File: config.mk
export PLATFORM = ihp-sg13g2
export DESIGN_NAME = pc_unit
export DESIGN_NICKNAME = d
export VERILOG_FILES = /design/src/rtl/pc_pkg.sv /design/src/rtl/pc_next_sel.sv /design/src/rtl/pc_unit.sv
export SDC_FILE = /design/constraint.sdc
export NUM_CORES = 1
export LEC_CHECK = 0
export BUFFER_PORTS_ARGS = -buffer_cell sg13g2_buf_4
export CAP_MARGIN = 0
export CORE_MARGIN = 20
export CORE_UTILIZATION = 50
export DETAILED_ROUTE_END_ITERATION = 10
export GPL_TIMING_DRIVEN = 0
export HOLD_SLACK_MARGIN = 0.1
export PLACE_DENSITY = 0.79
export SYNTH_ARGS = -nofsm -noshare
export SYNTH_HDL_FRONTEND = slang
export SYNTH_SLANG_ARGS = --single-unit
File: constraint.sdc
create_clock -name clk -period 1.23 [get_ports clk]
set_clock_uncertainty 0.05 [all_clocks]
set_input_delay 0 -clock clk [delete_from_list [all_inputs] [get_ports clk]]
set_output_delay 0 -clock clk [all_outputs]
set_load 0.01 [all_outputs]
File: src/rtl/pc_pkg.sv
// rtl/pc_pkg.sv - shared constants and next-PC source encoding for the fetch PC unit
//
// Purpose : default reset/exception addresses and the next_src_t enum that
//           pc_next_sel reports and pc_unit consumes.
// Contents: PC_RESET_DEFAULT, PC_EXC_DEFAULT, next_src_t.
package pc_pkg;

  localparam logic [31:0] PC_RESET_DEFAULT = 32'h0000_3000;
  localparam logic [31:0] PC_EXC_DEFAULT   = 32'h0000_4180;

  typedef enum logic [2:0] {
    SRC_HOLD = 3'd0,
    SRC_SEQ  = 3'd1,
    SRC_BR   = 3'd2,
    SRC_PEND = 3'd3,
    SRC_ERET = 3'd4,
    SRC_EXC  = 3'd5
  } next_src_t;

endpackage

File: src/rtl/pc_next_sel.sv
// rtl/pc_next_sel.sv - combinational prioritised next-PC selector
//
// Purpose : picks where the next fetch address comes from, highest first:
//           exception, eret, branch (en=1), buffered redirect (en=1),
//           sequential (en=1), hold (en=0).
// Ports   : en, br_valid, br_target, exc_req, eret_req, epc  - requests
//           pending, pend_target                              - redirect buffer
//           pc, pc_plus4                                      - current PC values
//           next_src                                          - chosen source
//           next_pc                                           - chosen address
module pc_next_sel
  import pc_pkg::*;
#(
  parameter int               WIDTH  = 32,
  parameter logic [WIDTH-1:0] EXC_PC = WIDTH'(PC_EXC_DEFAULT)
) (
  input  logic             en,
  input  logic             br_valid,
  input  logic [WIDTH-1:0] br_target,
  input  logic             exc_req,
  input  logic             eret_req,
  input  logic [WIDTH-1:0] epc,
  input  logic             pending,
  input  logic [WIDTH-1:0] pend_target,
  input  logic [WIDTH-1:0] pc,
  input  logic [WIDTH-1:0] pc_plus4,
  output next_src_t        next_src,
  output logic [WIDTH-1:0] next_pc
);

  always_comb begin
    next_src = SRC_HOLD;
    next_pc  = pc;
    // Flushes override a stall, so exc/eret are checked before en.
    if (exc_req) begin
      next_src = SRC_EXC;
      next_pc  = EXC_PC;
    end else if (eret_req) begin
      next_src = SRC_ERET;
      next_pc  = epc;
    end else if (en) begin
      if (br_valid) begin
        next_src = SRC_BR;
        next_pc  = br_target;
      end else if (pending) begin
        next_src = SRC_PEND;
        next_pc  = pend_target;
      end else begin
        next_src = SRC_SEQ;
        next_pc  = pc_plus4;
      end
    end
  end

endmodule

File: src/rtl/pc_unit.sv
// rtl/pc_unit.sv - fetch program counter with redirect buffer and optional fetch-address check
//
// Purpose : holds the F-stage PC, a one-entry buffer for redirects that arrive
//           during a stall, and the registered fetch-address-error flag.
// Config  : PC_ALIGN_CHECK_EN defined -> adel registered from the next PC
//           (misaligned or outside [TEXT_LO, TEXT_HI]); undefined -> adel = 0.
// Ports   : clk, reset (sync, active-high)
//           en                      - fetch advance enable (0 = stall)
//           br_valid, br_target     - branch/jump redirect
//           exc_req                 - exception entry
//           eret_req, epc           - exception return
//           PC                      - registered fetch address
//           pc_plus4                - PC + 4 (combinational, wraps)
//           redirect_pending        - buffered redirect waiting
//           adel                    - registered fetch address error
module pc_unit
  import pc_pkg::*;
#(
  parameter int               WIDTH    = 32,
  parameter logic [WIDTH-1:0] RESET_PC = WIDTH'(PC_RESET_DEFAULT),
  parameter logic [WIDTH-1:0] EXC_PC   = WIDTH'(PC_EXC_DEFAULT),
  parameter logic [WIDTH-1:0] TEXT_LO  = WIDTH'(32'h0000_3000),
  parameter logic [WIDTH-1:0] TEXT_HI  = WIDTH'(32'h0000_6FFC)
) (
  input  logic             clk,
  input  logic             reset,
  input  logic             en,
  input  logic             br_valid,
  input  logic [WIDTH-1:0] br_target,
  input  logic             exc_req,
  input  logic             eret_req,
  input  logic [WIDTH-1:0] epc,
  output logic [WIDTH-1:0] PC,
  output logic [WIDTH-1:0] pc_plus4,
  output logic             redirect_pending,
  output logic             adel
);

  logic [WIDTH-1:0] pc_q, pc_d;
  logic [WIDTH-1:0] tgt_q, tgt_d;
  logic             pend_q, pend_d;
  next_src_t        next_src;

  assign pc_plus4 = pc_q + WIDTH'(4);

  pc_next_sel #(
    .WIDTH  (WIDTH),
    .EXC_PC (EXC_PC)
  ) u_next_sel (
    .en          (en),
    .br_valid    (br_valid),
    .br_target   (br_target),
    .exc_req     (exc_req),
    .eret_req    (eret_req),
    .epc         (epc),
    .pending     (pend_q),
    .pend_target (tgt_q),
    .pc          (pc_q),
    .pc_plus4    (pc_plus4),
    .next_src    (next_src),
    .next_pc     (pc_d)
  );

  // Only a stalled, unflushed cycle can leave a redirect waiting; any other
  // source either consumes the buffer or discards it. Latest branch wins.
  always_comb begin
    pend_d = 1'b0;
    tgt_d  = tgt_q;
    if (next_src == SRC_HOLD) begin
      pend_d = pend_q | br_valid;
      if (br_valid) tgt_d = br_target;
    end
  end

  always_ff @(posedge clk) begin
    if (reset) begin
      pc_q   <= RESET_PC;
      pend_q <= 1'b0;
      tgt_q  <= '0;
    end else begin
      pc_q   <= pc_d;
      pend_q <= pend_d;
      tgt_q  <= tgt_d;
    end
  end

  assign PC               = pc_q;
  assign redirect_pending = pend_q;

`ifdef PC_ALIGN_CHECK_EN
  logic adel_q, adel_d;

  // PC still loads the illegal address; downstream exception logic acts on adel.
  assign adel_d = (pc_d[1:0] != 2'b00) || (pc_d < TEXT_LO) || (pc_d > TEXT_HI);

  always_ff @(posedge clk) begin
    if (reset) adel_q <= 1'b0;
    else       adel_q <= adel_d;
  end

  assign adel = adel_q;
`else
  assign adel = 1'b0;
`endif

endmodule
# Word level (Yosys, flattened, before mapping)

Cells that the tools add are included.

Mux-type cells: 10
Reductions and logical operators: 6
Bitwise logic cells: 2
$add $sub $neg: 1

Operators with widths:

| kind                  | number |
|---|---|
| $mux 32               | 4 |
| $add 32x3->32 const B | 1 |
| $mux 15               | 1 |
| $mux 3                | 4 |
| $reduce_or 2->1       | 2 |
| $logic_not 3->1       | 1 |
| $reduce_bool 3->1     | 1 |
| $mux 2                | 1 |
| $reduce_and 2->1      | 1 |
| $reduce_bool 2->1     | 1 |
| $not 1->1             | 1 |
| $or 1x1->1            | 1 |

Bits of input ports: 70
Logic and storage cells: 23
Bits in registers: 65
Output and inout port bits: 66

# Logic depth before layout (Yosys ltp)

Gate-level depths: netlist of the first run.

Depth after elaboration: 8
Gate-level depth with buffers: 8

# Hierarchy

A second synthesis of the first run with hierarchy kept.

Cell total of the unflattened synthesis: 525
Area, all modules: 7910.7 µm²

By module, submodules not included:

| module      | instances | area an instance (µm²) | sequential area each (µm²) | cells an instance |
|---|---|---|---|---|
| pc_unit     | 1         | 5365.2                 | 3184.3                     | 297 |
| pc_next_sel | 1         | 2545.5                 | 0.0                        | 228 |

# Worst setup path after synthesis of the first run

No wires, ideal clock.

Path kind: reg2reg
Start point: reg pc_q[3] (netlist: PC[3])
End point: reg pc_q[30] (netlist: PC[30])
Data arrival time: 1.231 ns
Period minus slack after synthesis: 1.398 ns
Path slack: -0.168 ns
Setup time: 0.117 ns
Stages on the path, launching flop included: 9
Path buffers: 3
Path through: dfrbpq_1 > buf_4 > and4_1 > buf_2 > nand4_1 > buf_2 > nor4_1 > xor2_1 > a21o_1

Longest elaborated chain between the ends: 5

Ends and longest elaborated chain:

| item                     | line              | source |
|---|---|---|
| start: declaration       | pc_unit.sv:39     | `logic [WIDTH-1:0] pc_q, pc_d;` |
| start signal: assignment | pc_unit.sv:81     | `pc_q <= pc_d;` |
| $add 32x3->32            | pc_unit.sv:44     | `assign pc_plus4 = pc_q + WIDTH'(4);` |
| named net pc_plus4[30]   | pc_unit.sv:34     | `output logic [WIDTH-1:0] pc_plus4,` |
| $mux 32                  | pc_next_sel.sv:45 | `end else if (pending) begin` |
| $mux 32                  | pc_next_sel.sv:42 | `if (br_valid) begin` |
| $mux 32                  | pc_next_sel.sv:41 | `end else if (en) begin` |
| $mux 32                  | pc_next_sel.sv:38 | `end else if (eret_req) begin` |

The timed path passes the listed nets, and every way through them passes these cells. The select of a mux whose other input is x is not followed.
A chain may end at the register's enable or synchronous reset.

# Worst setup path in the final report of the first run

Start point: reg pc_q[2] (netlist: PC[2])
End point: out pc_plus4[21]

Longest elaborated chain between the ends: 1

Ends and longest elaborated chain:

| item             | line |
|---|---|
| $add 32x3->32    | pc_unit.sv:44 |
| end: declaration | pc_unit.sv:34 |

No other way between the ends.

==> results of run 1 <==
final cells by class:
type | count | area share [%]
Sequential cell | 65 | 22.7
Tie cell | 66 | 3.37
Inverter | 31 | 1.24
Clock buffer | 17 | 2.76
Multi-Input combinational cell | 461 | 32.4
Clock inverter | 15 | 0.575
Buffer | 47 | 3.19
Timing Repair Buffer | 375 | 33.7
power groups by stage:
stage,Clock [mW],Combinational [mW],Sequential [mW]
after CTS,1.72,0.942,3.01
after floorplan,0,0.347,3.02
after detailed placement,0,0.769,3.03
after global routing,1.82,1.14,3.01
after global placement,0,0.728,3.02
final,1.77,1.10,3.01
cells in the final DEF, fill, tap and decap left out, drive strengths merged:
cell         Yosys  routed
and4             3       3
nand2          110     110
and3             4       4
nor3            20      20
nand2b          12      12
inv             31      46
mux2             6       6
or2              9       9
or4              3       3
a21o            11      11
tielo            1       1
xnor2           20      20
o21ai           56      56
nand3           26      26
nor4             9       9
a21oi           70      70
or3              2       2
buf             59     365
a221oi          15      15
nor2            30      30
dlygate4sd3      0      74
xor2             5       5
nand4           12      12
dfrbpq          65      65
tiehi            1      65
a22oi            6       6
and2            10      10
nand3b          15      15
nor2b            7       7
timing repair:
| action | 4_1_cts | 5_1_grt |
|---|---|---|
| gates resized for setup | 65 | 57 |
| setup buffers | 87 | 61 |
| setup endpoints to repair | 58 | 86 |
| pin swaps | 54 | 49 |
| hold buffers | 74 | 1 |
| endpoints found under the hold margin | 64 | 2 |
flip-flops by register name, indices dropped and copies added, names as in the netlist:
name              cells
redirect_pending      1
PC                   32
tgt_q                32
per-layer routing:
layer | GRT usage, % | part of all wire (%)
Metal3 | 22.7 | 37
Metal4 | 4.06 | 21
Metal2 | 39.5 | 40
Metal5 | 0 | 1.7
worst paths after layout:
path | startpoint | to | slack (ns) | cells past startpoint
max | PC[2] | pc_plus4[21] | -0.62 | 9
min | en | tgt_q[0] | 0.09 | 5
min reg2reg | tgt_q[28] | tgt_q[28] | 0.25 | 2
max reg2reg | PC[2] | PC[17] | -0.59 | 12
stage by stage:
step	hold WS (ns)	setup WS, ns	utilization (%)	power, mW	std cells
after CTS	0.101	-0.376	83.8	5.67	1023
after global routing	0.103	-0.639	88.2	5.98	1077
final	0.0897	-0.619	88.2	5.88	1077
after global placement	0.123	-0.337	67.2	3.75	813
after detailed placement	0.0878	-0.578	69.0	3.80	854
after floorplan	0.0528	-0.102	-	3.37	682
logic make-up after synthesis:
group / count (synthesis) / synth area share, %
DFF: 65 / 37.9
other: 2 / 0.173
xor gates and xnor gates: 25 / 4.32
muxes: 6 / 1.34
and+or+nand+nor: 272 / 28.7
AOI/OAI and AO/OA: 158 / 18.6
buffers and inverters: 90 / 8.96
worst min-delay path, delay by kind of cell:
kind	cells	cell delay [ns]
AO/OA/AOI/OAI	1	0.08
buffers and inverters	1	0.07
AND/OR/NAND/NOR	3	0.27
==> results.txt, run 1 <==
Period minus WS final - 1.85 ns
PwrDens - 414 nW/µm²
Final Setup Violations - 60
Arr. time, crit path - 1.80 ns
Synth-to-Final Area Change - 69.1%
Syn Inst Count - 618
CP bufs+invs - 5
Nets - 1134
Crit path kind - register to output port
Switching part of the total - 23.5%
Synth area leaders - dfrbpq_1 38%, nand2_1 9.4%, a21oi_1 7.6%, o21ai_1 6.0%, buf_1 3.8%
Routability congestion estimate - 0.539
WL Metal2 - 15800 µm
NetSw - 1.38 mW
Clock latency on the worst-skew pair - 0.34 ns
Pleak - 281 nW
Count leader, synth - nand2_1
Fin crit share - 150%
Core Footprint - 16100 µm²
First-pass GRT wire length - 50000 µm
Die W - 170 µm
Row cnt - 33
Avg Inst Size Synth - 13.6 µm²
Top FF cell, synth - dfrbpq_1
Filler Cells Inserted - 448
Comb pwr share - 18.7%
Die Area - 28800 µm²
Per-cell routed wire length - 36.7 µm
IO Port Bufs - 131
Number of global-route vias before repair - 6519
CTS sink count - 65
Share of layout cells above drive strength 1 - 25.1%
Peak VDD IR - 10700 µV
Flop pwr share - 51.2%
Cell area after synthesis - 8400 µm²
YS warnings - 1
Post-route setup TNS - -19.79 ns
Taps Inserted - 0
Post-route DRC - 0
H-tree levels - 4
Slowest cell delay on critical path - 0.29 ns
Cell area after layout - 14200 µm²
CP required - 1.18 ns
I/O pin count - 136
Post-route setup slack - -0.619 ns
Actual slew at the worst max-slew pin - 0.460 ns
Routed wl Metal4 - 8240 µm
Clock power share - 30.1%
Failing checks - fanout limit, setup timing
CTS root buf - buf_4
Diodes inserted - 0
Register area - 3230 µm²
Worst min path class - input port to register
Post-Place Cell Area - 11100 µm²
Synth top cells by count - 109 x nand2_1, 70 x a21oi_1, 65 x dfrbpq_1, 56 x o21ai_1, 44 x buf_1
CTS tree - built
Multi-input logic area - 4600 µm²
Largest net degree at the start of global routing - 17
Sequential share of the synthesized area - 37.9%
Crit path launch type - register
Pins over their slew limit - 0
RSZ-0062 raised after global routing - true
Bufs on Longest Clock Path - 2
Status - finished, violations left
Critical path's slowest cell - nand4_1
Initial DRC Count - 1048
CP top delay family - simple AND/OR/NAND/NOR gates
Clk slew on worst S/H paths - 0.03 ns
GR Util All Layers - 15.9%
HPWL Detailed - 22300 µm
Worst setup EP type - output port
Drt first pass iters - 5
Internal - 4.50 mW
Cell Chain, Critical Path - buf_2, nand4_1, buf_4, buf_1, buf_1, nor4_2, nand4_1, xnor2_1, buf_4
Achievable frequency - 541 MHz
DR vias - 7470
Max-fanout violation count - 1
Drt total wl - 39500 µm
Crit-path max FO - 4
Vias per cell - 6.94
Share of Yosys cell area claimed by the top area cell type - 37.9%
Yosys cell types - 35
GR Overflow Total - 0
Max-Cap Viols - 0
#FFs+latches synth - 65
Slew margin rel. - 81.6%
Initial antenna violation count - 0
Metal3 wire length - 14800 µm
Final hold vios - 0
Post-synth top area cell - dfrbpq_1
Post-DRT Antenna Nets - 0
Initial Util - 52.2%
Die Height - 170 µm
Num CTS Buffers - 17
No activity file was read; power rests on OpenSTA's default activity.
==> run 2, diff against run 1 <==
--- a/config.mk
+++ b/config.mk
@@ -5,14 +5,15 @@
 export SDC_FILE = /design/constraint.sdc
 export NUM_CORES = 1
 export LEC_CHECK = 0
+export ABC_AREA = 1
 export BUFFER_PORTS_ARGS = -buffer_cell sg13g2_buf_4
 export CAP_MARGIN = 0
-export CORE_MARGIN = 20
-export CORE_UTILIZATION = 50
+export CORE_MARGIN = 24
+export CORE_UTILIZATION = 48
 export DETAILED_ROUTE_END_ITERATION = 10
 export GPL_TIMING_DRIVEN = 0
 export HOLD_SLACK_MARGIN = 0.1
-export PLACE_DENSITY = 0.79
+export PLACE_DENSITY = 0.78
 export SYNTH_ARGS = -nofsm -noshare
 export SYNTH_HDL_FRONTEND = slang
 export SYNTH_SLANG_ARGS = --single-unit
==> run 2 against run 1 <==
Against the previous run:
- the run still ends with fanout limit, setup timing unresolved
- first-iteration DRC count fell by 48%
- sequential cell count did not move
- global-route usage fell by 4.0 points
- clock power fell by 4%
- critical path type is now register to register
- via count fell by 28%
- critical path depth rose by 10
==> results.txt, run 2 <==
CTS root buf - buf_4
Initial antenna violation count - 0
Worst setup path startpoint - PC[2]
Slew margin rel. - 89.8%
Die W - 172 µm
Count leader, synth - a21oi_1
Status - finished, violations left
Pins over their slew limit - 0
Peak VDD IR - 10900 µV
Worst setup EP type - register
Period minus WS final - 2.24 ns
Fin crit share - 182%
Diodes inserted - 0
Synth top cells by count - 104 x a21oi_1, 93 x o21ai_1, 74 x inv_1, 65 x dfrbpq_1, 58 x nand2_1
Bufs on Longest Clock Path - 2
Post-Place Cell Area - 9980 µm²
Initial DRC Count - 544
Max-Cap Viols - 0
DR vias - 5385
Taps Inserted - 0
First-pass GRT wire length - 38400 µm
Nets - 992
Drt first pass iters - 4
Crit path kind - register to register
Post-synth top area cell - dfrbpq_1
Post-route setup TNS - -38.76 ns
Sequential share of the synthesized area - 43.3%
I/O pin count - 136
Avg Inst Size Synth - 13.4 µm²
Register area - 3190 µm²
Post-route setup slack - -1.01 ns
Routability congestion estimate - 0.537
Crit-path max FO - 8
Row cnt - 32
Die Height - 172 µm
Clock latency on the worst-skew pair - 0.34 ns
Clk slew on worst S/H paths - 0.03 ns
Pwr Total - 5.63 mW
Pleak - 289 nW
Vias per cell - 5.76
PwrDens - 451 nW/µm²
Pre-CTS setup slack - -1.74 ns
HPWL Detailed - 18400 µm
Most frequent cells in the layout - 139 x buf_4, 97 x a21oi_1, 93 x o21ai_1
CTS tree - built
Post-route DRC - 0
Critical R2R Launch - PC[2]
Final hold vios - 0
Actual slew at the worst max-slew pin - 0.255 ns
Min-delay src - br_valid
Top FF cell, synth - dfrbpq_1
Cell area after layout - 12500 µm²
Post-DRT Antenna Nets - 0
Initial Util - 49.3%
Synth-to-Final Area Change - 69.6%
H-tree levels - 4
Crit path launch type - register
Max-fanout violation count - 1
Per-cell routed wire length - 28.2 µm
Core Footprint - 14900 µm²
Post-layout util - 83.6%
Cell area after synthesis - 7350 µm²
Syn Inst Count - 548
Arr. time, crit path - 2.42 ns
Synth area leaders - dfrbpq_1 43%, a21oi_1 13%, o21ai_1 11%, nand2_1 5.7%, inv_1 5.5%
CP required - 1.40 ns
Filler Cells Inserted - 521
Num CTS Buffers - 17
Multi-input logic area - 3510 µm²
GR Util All Layers - 11.9%
Share of Yosys cell area claimed by the top area cell type - 43.3%
IO Port Bufs - 131
Number of global-route vias before repair - 5269
Achievable frequency - 446 MHz
Largest net degree at the start of global routing - 17
Share of layout cells above drive strength 1 - 24.9%
Die Area - 29500 µm²
Most common library cell in the layout ignoring fill and taps - buf_4
RSZ-0062 raised after global routing - true
Failing checks - fanout limit, setup timing
Worst min path class - input port to register
Yosys cell types - 29
Drt total wl - 26300 µm
#FFs+latches synth - 65
CTS sink count - 65
Final Setup Violations - 86
YS warnings - 1
GR Overflow Total - 0
[run 2: changes by cell type after synthesis, moves of 11 or more]
cell / previous run / this run
nand2_1: 109 / 58
a21oi_1: 70 / 104
inv_1: 30 / 74
nand3b_1: 15 / 0
a221oi_1: 15 / 4
nor3_1: 20 / 1
o21ai_1: 56 / 93
nor2_1: 30 / 10
buf_1: 44 / 32
[run 2: where the power goes]
| part | internal (mW) | switching, mW |
|---|---|---|
| Sequential | 2.97 | 0.0478 |
| Combinational | 0.488 | 0.428 |
| Clock | 1.02 | 0.679 |
[run 2: through the flow]
step / hold slack (ns) / cells
CTS: 0.122 / 928
global placement: 0.119 / 743
detailed placement: 0.123 / 775
floorplan: 0.0495 / 612
finish: 0.156 / 935
global route: 0.156 / 935
[run 2: layout make-up]
class | instances | area share [%]
clock buffers | 17 | 3.14
repair buffers | 291 | 32.5
plain buffers | 38 | 2.74
tie cells | 66 | 3.84
clock inverters | 15 | 0.655
multi-input cells | 368 | 28.1
flip-flops and latches | 65 | 25.6
inverters | 75 | 3.39
[run 2: path summary, 6_finish.rpt]
kind	to	slack, ns	depth (start not counted)
setup reg to reg	PC[30]	-1.01	19
setup / recovery	PC[30]	-1.01	19
hold / removal	PC[2]	0.16	7
hold reg to reg	tgt_q[24]	0.24	2
[run 2: worst max-delay path, cell delays in order, from the launching register on]
cell      delay [ns]
dfrbpq_2        0.20
nand2_2         0.06
nor3_2          0.08
nand4_1         0.11
buf_2           0.12
nor3_2          0.11
nand4_1         0.11
buf_2           0.11
nor3_2          0.14
nand4_1         0.13
buf_2           0.12
nor3_2          0.09
buf_8           0.11
nand2_2         0.04
xnor2_1         0.13
buf_2           0.11
o21ai_1         0.10
nand2_1         0.10
nand2b_2        0.04
nand2_2         0.04
[run 2: metal layers]
layer	wire, µm	GRT usage (%)	vias to the layer above
Metal5	30	0	-
Metal4	2290	1.03	7
Metal3	10500	16.7	341
Metal2	13500	31.8	2461
Metal1	-	-	2576
[run 2: what timing repair did]
action                                 4_1_cts  5_1_grt
gates resized for setup                     29       52
pin swaps                                   17       20
endpoints found under the hold margin       64       19
hold buffers                                81        4
setup endpoints to repair                   82       92
setup buffers                               60       19
[run 2: cell families after synthesis]
group | Yosys count | synth area share, %
XOR/XNOR | 18 | 3.55
AND/OR/NAND/NOR | 146 | 17.2
other | 2 | 0.197
AO/OA/AOI/OAI | 204 | 25.6
flip-flops | 65 | 43.3
buffers and inverters | 113 | 10.1
